### src/rtl/countdown_display_driver.sv
// rtl/countdown_display_driver.sv - two-digit multiplexed 7-segment driver with blinking alarm and buzzer
module countdown_display_driver #(
  parameter int SCAN_DIV       = 50000,
  parameter int BLINK_DIV      = 12500000,
  parameter int TONE_DIV       = 12500,
  parameter int LZ_BLANK       = 1,
  parameter int SEG_ACTIVE_LOW = 1,
  parameter int DIG_ACTIVE_LOW = 1
) (
  input  logic       clock,
  input  logic       reset,
  input  logic [3:0] time_h,
  input  logic [3:0] time_l,
  input  logic       alarm,
  input  logic       mute,
  output logic [6:0] seg,
  output logic [1:0] digit_sel,
  output logic       buzzer,
  output logic [1:0] alarm_state
);

  localparam int SW = (SCAN_DIV  > 1) ? $clog2(SCAN_DIV)  : 1;
  localparam int BW = (BLINK_DIV > 1) ? $clog2(BLINK_DIV) : 1;
  localparam int TW = (TONE_DIV  > 1) ? $clog2(TONE_DIV)  : 1;
  localparam logic [SW-1:0] SCAN_LAST  = SW'(SCAN_DIV - 1);
  localparam logic [BW-1:0] BLINK_LAST = BW'(BLINK_DIV - 1);
  localparam logic [TW-1:0] TONE_LAST  = TW'(TONE_DIV - 1);
  localparam logic [6:0] SEG_OFF = (SEG_ACTIVE_LOW != 0) ? 7'h7F : 7'h00;
  localparam logic [1:0] DIG_OFF = (DIG_ACTIVE_LOW != 0) ? 2'b11 : 2'b00;

  typedef enum logic [1:0] {IDLE = 2'd0, ON = 2'd1, OFF = 2'd2, MUTED = 2'd3} state_t;

  state_t          state;
  logic [SW-1:0]   scan_cnt;
  logic [BW-1:0]   blink_cnt;
  logic [TW-1:0]   tone_cnt;
  logic            digit_idx;
  logic [3:0]      lat_h;
  logic [3:0]      lat_l;
  logic [3:0]      cur_digit;
  logic            lz_blank;
  logic            blank;

  function automatic logic [6:0] decode(input logic [3:0] d);
    case (d)
      4'd0:    decode = 7'h3F;
      4'd1:    decode = 7'h06;
      4'd2:    decode = 7'h5B;
      4'd3:    decode = 7'h4F;
      4'd4:    decode = 7'h66;
      4'd5:    decode = 7'h6D;
      4'd6:    decode = 7'h7D;
      4'd7:    decode = 7'h07;
      4'd8:    decode = 7'h7F;
      4'd9:    decode = 7'h6F;
      default: decode = 7'h40;
    endcase
  endfunction

  // Latches are refreshed only at frame start so both digits always come from one sample.
  always_ff @(posedge clock) begin
    if (reset) begin
      scan_cnt  <= '0;
      digit_idx <= 1'b0;
      lat_h     <= 4'd0;
      lat_l     <= 4'd0;
    end else if (scan_cnt == SCAN_LAST) begin
      scan_cnt  <= '0;
      digit_idx <= ~digit_idx;
      if (digit_idx) begin
        lat_h <= time_h;
        lat_l <= time_l;
      end
    end else begin
      scan_cnt <= scan_cnt + 1'b1;
    end
  end

  assign cur_digit = digit_idx ? lat_h : lat_l;
  assign lz_blank  = (LZ_BLANK != 0) && digit_idx && (lat_h == 4'd0) &&
                     (state != ON) && (state != MUTED);
  assign blank     = (state == OFF) || lz_blank;

  always_ff @(posedge clock) begin
    if (reset) begin
      seg       <= SEG_OFF;
      digit_sel <= DIG_OFF;
    end else if (blank) begin
      seg       <= SEG_OFF;
      digit_sel <= DIG_OFF;
    end else begin
      seg       <= decode(cur_digit) ^ SEG_OFF;
      digit_sel <= (digit_idx ? 2'b10 : 2'b01) ^ DIG_OFF;
    end
  end

  // Live alarm drop wins over mute and blink expiry in every state.
  always_ff @(posedge clock) begin
    if (reset || !alarm) begin
      state     <= IDLE;
      blink_cnt <= '0;
      tone_cnt  <= '0;
      buzzer    <= 1'b0;
    end else begin
      case (state)
        IDLE: begin
          state     <= mute ? MUTED : ON;
          blink_cnt <= '0;
          tone_cnt  <= '0;
          buzzer    <= 1'b0;
        end
        ON: begin
          if (mute) begin
            state  <= MUTED;
            buzzer <= 1'b0;
          end else if (blink_cnt == BLINK_LAST) begin
            state     <= OFF;
            blink_cnt <= '0;
            tone_cnt  <= '0;
            buzzer    <= 1'b0;
          end else begin
            blink_cnt <= blink_cnt + 1'b1;
            if (tone_cnt == TONE_LAST) begin
              tone_cnt <= '0;
              buzzer   <= ~buzzer;
            end else begin
              tone_cnt <= tone_cnt + 1'b1;
            end
          end
        end
        OFF: begin
          buzzer   <= 1'b0;
          tone_cnt <= '0;
          if (mute) begin
            state <= MUTED;
          end else if (blink_cnt == BLINK_LAST) begin
            state     <= ON;
            blink_cnt <= '0;
          end else begin
            blink_cnt <= blink_cnt + 1'b1;
          end
        end
        default: begin
          state  <= MUTED;
          buzzer <= 1'b0;
        end
      endcase
    end
  end

  assign alarm_state = state;

endmodule

### config.mk
export PLATFORM = asap7
export DESIGN_NAME = countdown_display_driver
export DESIGN_NICKNAME = d
export VERILOG_FILES = /design/src/rtl/countdown_display_driver.sv
export SDC_FILE = /design/constraint.sdc
export NUM_CORES = 1
export LEC_CHECK = 0
export BUFFER_PORTS_ARGS = -buffer_cell BUFx2_ASAP7_75t_R
export CORE_UTILIZATION = 60
export CORNER = TC
export CTS_CLUSTER_DIAMETER = 50
export CTS_CLUSTER_SIZE = 8
export DETAILED_ROUTE_END_ITERATION = 6
export PLACE_DENSITY = 0.81
export SLEW_MARGIN = 20
export SYNTH_ARGS = -nofsm -noshare
export SYNTH_HDL_FRONTEND = slang
export SYNTH_SLANG_ARGS = --single-unit
### constraint.sdc
# times in ps, capacitances in fF
create_clock -name clock -period 365 [get_ports clock]
set_clock_uncertainty 10 [all_clocks]
set_input_delay 73 -clock clock [delete_from_list [all_inputs] [get_ports clock]]
set_output_delay 73 -clock clock [all_outputs]
set_load 2 [all_outputs]
### asap7_excerpts/config.mk
# Excerpt of asap7/config.mk
# A value set with ?= is a default, which the design's own settings replace.
export DONT_USE_CELLS          = *x1p*_ASAP7* *xp*_ASAP7*
export DONT_USE_CELLS          += SDF* ICG*
export MIN_ROUTING_LAYER       ?= M2
export MIN_CLK_ROUTING_LAYER   ?= M4
export MAX_ROUTING_LAYER       ?= M7
### asap7_excerpts/tech.lef
# Excerpt of asap7/lef/asap7_tech_1x_201209.lef
LAYER M2
  TYPE ROUTING ;
  DIRECTION HORIZONTAL ;
  WIDTH 0.018 ;
  PITCH 0.045 0.036 ;
END M2
LAYER M3
  TYPE ROUTING ;
  DIRECTION VERTICAL ;
  PITCH 0.036 ;
  WIDTH 0.018 ;
END M3
LAYER M4
  TYPE ROUTING ;
  DIRECTION HORIZONTAL ;
  PITCH 0.048 ;
  WIDTH 0.024 ;
END M4
LAYER M5
  TYPE ROUTING ;
  DIRECTION VERTICAL ;
  PITCH 0.048 ;
  WIDTH 0.024 ;
END M5
LAYER M6
  TYPE ROUTING ;
  DIRECTION HORIZONTAL ;
  PITCH 0.064 ;
  WIDTH 0.032 ;
END M6
LAYER M7
  TYPE ROUTING ;
  DIRECTION VERTICAL ;
  PITCH 0.064 ;
  WIDTH 0.032 ;
  TYPE ROUTING ;
  DIRECTION VERTICAL ;
END M7
# Excerpt of asap7/lef/asap7sc7p5t_28_R_1x_220121a.lef
SITE asap7sc7p5t
  CLASS CORE ;
  SIZE 0.054 BY 0.270 ;
END asap7sc7p5t
### asap7_excerpts/setRC.tcl
# Excerpt of asap7/setRC.tcl
# kohm/um and fF/um, for estimates until the routed wires are extracted.
set_layer_rc -layer M2 -resistance 4.62311E-02 -capacitance 1.84542E-01
set_layer_rc -layer M3 -resistance 3.63251E-02 -capacitance 1.53955E-01
set_layer_rc -layer M4 -resistance 2.03083E-02 -capacitance 1.89434E-01
set_layer_rc -layer M5 -resistance 1.93005E-02 -capacitance 1.71593E-01
set_layer_rc -layer M6 -resistance 1.18619E-02 -capacitance 1.76146E-01
set_layer_rc -layer M7 -resistance 1.25311E-02 -capacitance 1.47030E-01
set_wire_rc -signal -resistance 3.23151E-02 -capacitance 1.73323E-01
set_wire_rc -clock -resistance 5.13971E-02 -capacitance 1.44549E-01
### asap7_excerpts/cells.lib
/* Excerpt of the cell library that the flow read, with its values unchanged. It holds, for a
   selection of cell families, the type with the most total area after synthesis. Some cells of the
   worst setup path after layout are included. Some of that path's arcs have their delay table, with
   only the index points near the path's slews and loads. All files have the units and conditions of
   the first. Everything else is left out. */
/* asap7/lib/NLDM/asap7sc7p5t_OA_RVT_TT_nldm_211120.lib.gz */
library (asap7sc7p5t_OA_RVT_TT_nldm_211120) {
  delay_model : table_lookup;
  capacitive_load_unit (1,ff);
  leakage_power_unit : "1pW";
  time_unit : "1ps";
  voltage_unit : "1V";
  input_threshold_pct_fall : 50;
  input_threshold_pct_rise : 50;
  nom_temperature : 25;
  nom_voltage : 0.7;
  output_threshold_pct_fall : 50;
  output_threshold_pct_rise : 50;
  slew_lower_threshold_pct_fall : 10;
  slew_lower_threshold_pct_rise : 10;
  slew_upper_threshold_pct_fall : 90;
  slew_upper_threshold_pct_rise : 90;
  operating_conditions (PVT_0P7V_25C) {
    process : 1;
    temperature : 25;
    voltage : 0.7;
  }
  lu_table_template (delay_template_7x7_x1) {
    variable_1 : input_net_transition;
    variable_2 : total_output_net_capacitance;
  }
  cell (OAI21x1_ASAP7_75t_R) {
    area : 0.11664;
    pin (Y) {
      direction : output;
      function : "(!A1 * !A2) + (!B)";
      timing () {
        related_pin : "A1";
        timing_sense : negative_unate;
        timing_type : combinational;
        cell_rise (delay_template_7x7_x1) {
          index_1 ("20, 40");
          index_2 ("5.76, 11.52");
          values ( \
            "34.8714, 57.1136", \
            "41.7025, 63.7443" \
          );
        }
      }
    }
    pin (A1) {
      direction : input;
      capacitance : 1.1124;
    }
    pin (A2) {
      direction : input;
      capacitance : 0.952497;
    }
    pin (B) {
      direction : input;
      capacitance : 1.25069;
    }
  }
}
/* asap7/lib/NLDM/asap7sc7p5t_SEQ_RVT_TT_nldm_220123.lib */
library (asap7sc7p5t_SEQ_RVT_TT_nldm_220123) {
  lu_table_template (delay_template_7x7) {
    variable_1 : input_net_transition;
    variable_2 : total_output_net_capacitance;
  }
  cell (DFFHQNx1_ASAP7_75t_R) {
    area : 0.2916;
    leakage_power () {
      value : 229.737;
    }
    pin (QN) {
      direction : output;
      function : "IQN";
      timing () {
        related_pin : "CLK";
        timing_sense : non_unate;
        timing_type : rising_edge;
        cell_rise (delay_template_7x7) {
          index_1 ("20, 40");
          index_2 ("2.88, 5.76, 11.52");
          values ( \
            "64.6866, 77.9935, 101.628", \
            "70.0953, 83.3979, 107.046" \
          );
        }
      }
    }
    pin (CLK) {
      direction : input;
      capacitance : 0.474736;
    }
    pin (D) {
      direction : input;
      capacitance : 0.558822;
    }
    ff (IQN,IQNN) {
      clocked_on : "CLK";
      next_state : "!D";
    }
  }
}
/* asap7/lib/NLDM/asap7sc7p5t_SIMPLE_RVT_TT_nldm_211120.lib.gz */
library (asap7sc7p5t_SIMPLE_RVT_TT_nldm_211120) {
  lu_table_template (delay_template_7x7_x1) {
    variable_1 : input_net_transition;
    variable_2 : total_output_net_capacitance;
  }
  cell (AND3x1_ASAP7_75t_R) {
    area : 0.08748;
    leakage_power () {
      value : 100.76;
    }
    pin (Y) {
      direction : output;
      function : "(A * B * C)";
    }
    pin (A) {
      direction : input;
      capacitance : 0.589755;
    }
    pin (B) {
      direction : input;
      capacitance : 0.553015;
    }
    pin (C) {
      direction : input;
      capacitance : 0.55229;
    }
  }
  cell (NAND2x1_ASAP7_75t_R) {
    area : 0.08748;
    leakage_power () {
      value : 91.2355;
    }
    pin (Y) {
      direction : output;
      function : "(!A) + (!B)";
    }
    pin (A) {
      direction : input;
      capacitance : 0.990183;
    }
    pin (B) {
      direction : input;
      capacitance : 0.990331;
    }
  }
  cell (NOR3x2_ASAP7_75t_R) {
    area : 0.2916;
    pin (Y) {
      direction : output;
      function : "(!A * !B * !C)";
      timing () {
        related_pin : "B";
        timing_sense : negative_unate;
        timing_type : combinational;
        cell_fall (delay_template_7x7_x1) {
          index_1 ("40, 80");
          index_2 ("2.88, 5.76");
          values ( \
            "24.1255, 30.0652", \
            "32.4881, 40.3157" \
          );
        }
      }
    }
    pin (A) {
      direction : input;
      capacitance : 2.66285;
    }
    pin (B) {
      direction : input;
      capacitance : 2.60414;
    }
    pin (C) {
      direction : input;
      capacitance : 2.40228;
    }
  }
  cell (OR5x2_ASAP7_75t_R) {
    area : 0.13122;
    pin (Y) {
      direction : output;
      function : "(A) + (B) + (C) + (D) + (E)";
      timing () {
        related_pin : "B";
        timing_sense : positive_unate;
        timing_type : combinational;
        cell_rise (delay_template_7x7_x1) {
          index_1 ("40, 80");
          index_2 ("11.52, 23.04, 46.08");
          values ( \
            "53.1063, 76.0382, 121.698", \
            "62.1353, 85.1239, 130.762" \
          );
        }
      }
    }
    pin (A) {
      direction : input;
      capacitance : 0.517105;
    }
    pin (B) {
      direction : input;
      capacitance : 0.469478;
    }
    pin (C) {
      direction : input;
      capacitance : 0.467634;
    }
    pin (D) {
      direction : input;
      capacitance : 0.469152;
    }
    pin (E) {
      direction : input;
      capacitance : 0.506193;
    }
  }
}
---- The excerpt's cells in the synthesized netlist ----
cells by type
  cell type         number  total area (µm²)
  DFFHQNx1          75      21.870
  AND3x1            40      3.499
  NAND2x1           33      2.887
  OAI21x1           16      1.866
  NOR3x2            1       0.292
  OR5x2             1       0.131
  other types (28)  247     24.290
  total             413     54.835

---- Cell delays on the worst setup path of the routed design ----
Extracted parasitics: loads include the wires, and delays are computed at the effective capacitance, not at the whole load.
start of the path
  path kind ............................... reg-to-reg
  clock arrival at the launching flip-flop .. 62.2 ps
arc by arc
  cell type  pins       edge in and out  wire delay to the input (ps)  input transition (ps)  output load (fF)  cell delay (ps)
  DFFHQNx1   CLK to QN  rise to rise     0.0                           34.5                   3.73              72.4
  OR5x2      B to Y     rise to rise     0.2                           45.2                   12.33             54.6
  NOR3x2     B to Y     rise to fall     1.2                           62.4                   4.06              31.6
  AND3x1     A to Y     fall to fall     0.3                           35.0                   3.83              33.1
  OAI21x1    A1 to Y    fall to rise     0.4                           30.3                   9.88              53.8
  AND4x2     B to Y     rise to rise     1.2                           95.7                   0.68              49.5
end of the path
  data arrival time ....................... 360.5 ps
  required time ........................... 404.7 ps
  setup slack ............................. 44.2 ps

==> implementation parameters <==
Parameter                              Value

Logic synthesis
  Top post-synthesis cells by area ... DFFHQNx1 40%, AND3x1 6.4%, NAND2x1 5.3%
  Library cell occupying the most area in the post-synthesis netlist ... DFFHQNx1
  Synth Register Bits ... 75
  Top FF cell, synth ... DFFHQNx1
  Leading cell types by count after synthesis ... 75 x DFFHQNx1, 40 x AND3x1, 34 x INVx1, 33 x NAND2x1, 24 x OR3x1
  Async set-or-reset flop fraction in the synthesized netlist ... 0%
  Gate count after technology mapping ... 413
  Share of the synthesized area in the top cell type ... 39.88%
  Unique cell type count in the Yosys netlist ... 34
  Yosys warnings ... 1
  Most numerous cell in the Yosys netlist ... DFFHQNx1
  Syn nets ... 425
  Seq/Total Area, Yosys ... 39.88%
  Total standard cell area after synthesis ... 54.84 um2
  Post-synthesis average cell area ... 0.1328 um2

Setup path
  Crit Path Category ... flop to flop
  Launch point of the worst path ... blink_cnt[1]
  Worst R2R Start ... blink_cnt[1]
  Worst endpoint data arrival time ... 361 ps
  Critical Path Source Type ... flop
  Worst-path fanout max ... 14
  Kind of end point of the critical path ... flop
  CP Data Required Time ... 405 ps

Timing
  Setup TNS ... 0 ps
  Final worst-path setup slack ... 44.20 ps
  Fin crit share ... 87.89%
  Final Critical Period ... 320.8 ps
  Highest achievable clock rate ... 3117 MHz
  RSZ-0062 raised after global routing ... no
  Slew margin rel. ... 65.47%
  Slew @ Worst Pin ... 110.5 ps
  Total count of max-transition violations in the final report ... 0
  Final-report hold violation count ... 0
  Number of failing setup endpoints in the final timing report ... 0

GRT
  Total track usage ... 8.016%
  Largest net degree at the start of global routing ... 30
  First-pass GRT wire length ... 1459 um
  Via count of the first global-routing pass ... 3446
  Total global routing overflow ... 0

Floorplan
  Horizontal die dimension ... 11.56 um
  # IOs ... 24
  Std cell rows ... 35
  Starting density of the core ... 61.05%
  Die ar. ... 133.6 um2
  Core outline area ... 89.81 um2
  Die Height ... 11.56 um

Clocking
  Clock latency reported for the late side of the worst-skew pair ... 65 ps
  Setup Fix Bufs, Post-CTS ... 0
  CTS buffer count ... 9
  Number of instances resized during post-cts repair ... 0
  TritonCTS clock tree ... built
  Clk Tree Root Cell ... BUFx2
  Total clock sinks ... 75
  Maximum buffer depth of the clock tree ... 2
  Clk slew on worst S/H paths ... 37 ps
  Total of hold buffers inserted after clock tree synthesis ... 0
  H-tree depth reported by CTS ... 3

Route
  Length of the first detailed-routing pass in iterations ... 4
  Initial DRC Count ... 105
  Drt drc ... 0
  Overall via count from detail_route ... 3626
  Sum of routed wire length over all layers ... 844 um
  Antenna violation net count after detailed routing ... 0
  Detail-routed net length per standard cell ... 1.648 um
  Via-per-instance ratio ... 7.082

Pwr
  Cell internal pwr ... 0.0003117 W
  Switching power share of the total ... 24.93%
  Part of the power in registers ... 59.1%
  Ratio of total power to cell area ... 7027 nW/um2
  Combinational fraction of design power ... 6.8%
  Reported leakage power ... 52.81 nW
  Clk pwr share ... 34.1%
  P_sw ... 0.0001035 W
  Maximum ir drop on the vdd rail ... 2474 uV

Final layout
  P&R area growth vs syn ... 7.791%
  Combined flip-flop and latch cell area ... 21.87 um2
  Post-route standard cell area excluding fillers ... 59.11 um2
  Fraction of layout cells with a size suffix above 1 ... 28.28%
  Fill cell total of the finished layout ... 482
  Number of nets in the finished design ... 449
  Final Non-Filler Cells ... 512
  Antenna Diode Count ... 0
  Area of the multi-input gates ... 29.74 um2

Worst hold path
  Worst Min Path Start ... time_h[3]
  Kind of path behind the tightest hold check ... input pin to flop

Placed design
  Port Buffers ... 23
  Setup Slack @ Placement ... 47.60 ps
  Post-Place Cells ... 496
  Area post-placement ... 57.63 um2
  HPWL after DPL ... 614.6 um
  Gp weighted congestion ... 0.5561

Job
  Max-cap viol count ... 0

Status
  Outcome ... completed
-- worst paths after layout --
| check | endpoint | cells past startpoint | slack [ps] |
|---|---|---|---|
| max | tone_cnt[12] | 5 | 44 |
| min reg2reg | blink_cnt[11] | 1 | 53 |
| max reg2reg | tone_cnt[12] | 5 | 44 |
| min | lat_h[3] | 2 | 25 |
-- power groups by stage --
stage	combinational (W)	sequential [W]	clock [W]
after floorplan	0.0000232	0.000256	0
after global placement	0.0000280	0.000257	0
after detailed placement	0.0000282	0.000257	0
after CTS	0.0000282	0.000246	0.000144
after global routing	0.0000296	0.000246	0.000151
final	0.0000281	0.000246	0.000142
-- final cells by class --
| class | instances | area share, % |
|---|---|---|
| multi-input cells | 284 | 50.32 |
| flip-flops and latches | 75 | 37.00 |
| repair buffers | 31 | 4.021 |
| well taps | 70 | 3.453 |
| inverters | 36 | 2.713 |
| clock buffers | 14 | 2.171 |
| clock inverters | 2 | 0.3207 |
-- worst max-delay path, cell delays in order (launching register included) --
cell      delay, ps
DFFHQNx1         72
OR5x2            55
NOR3x2           32
AND3x1           33
OAI21x1          54
AND4x2           49
-- flip-flops by register name, indices dropped and copies added (netlist names) --
name         cells
digit_idx        1
lat_l            4
seg              7
alarm_state      2
buzzer           1
blink_cnt       24
scan_cnt        16
lat_h            4
tone_cnt        14
digit_sel        2
-- per-layer routing --
| layer | global-route usage [%] | vias up | share of wire (%) | wire, um |
|---|---|---|---|---|
| M5 | 1.755 | 0 | 1.7 | 14 |
| M7 | 0 | - | 0 | 0 |
| M1 | - | 1504 | - | - |
| M2 | 18.97 | 1933 | 41 | 344 |
| M3 | 15.88 | 172 | 49 | 414 |
| M6 | 0 | 0 | 0 | 0 |
| M4 | 2.467 | 17 | 8.3 | 70 |
-- through the flow --
step	hold WS, ps	util (%)	power (W)
after floorplan	50.39	-	0.0002794
after CTS	23.60	65.81	0.0004176
after global routing	18.28	65.81	0.0004262
final	24.96	65.81	0.0004153
after global placement	52.18	64.17	0.0002846
after detailed placement	53.34	64.17	0.0002848
-- cells by family (layout without fill, tap and decap cells) --
group	Yosys count	after routing	share of synthesized area [%]
AND/OR/NAND/NOR	191	191	32.81
adder cells (fa/ha/maj)	2	2	0.4786
buffers and inverters	54	83	5.876
XOR/XNOR	24	24	7.046
AO/OA/AOI/OAI	67	67	13.91
flip-flops	75	75	39.88
-- cell usage in the layout (no fill, tap or decap), types with 2 or more instances in the layout --
cell type	instances
MAJx2	2
BUFx3	8
AND2x2	13
AOI21x1	7
XOR2x2	9
BUFx4f	3
AO21x1	21
AO31x2	2
OR2x2	11
AND3x1	40
AND4x1	16
OA211x2	12
INVx2	2
DFFHQNx1	75
OR5x1	6
AOI211x1	2
OR3x1	24
NAND2x1	33
OR4x1	22
OA21x2	5
OAI21x1	16
AND4x2	4
BUFx2	33
AND5x1	3
XNOR2x2	14
INVx1	34
NOR2x1	15
No activity file was read; power rests on OpenSTA's default activity.
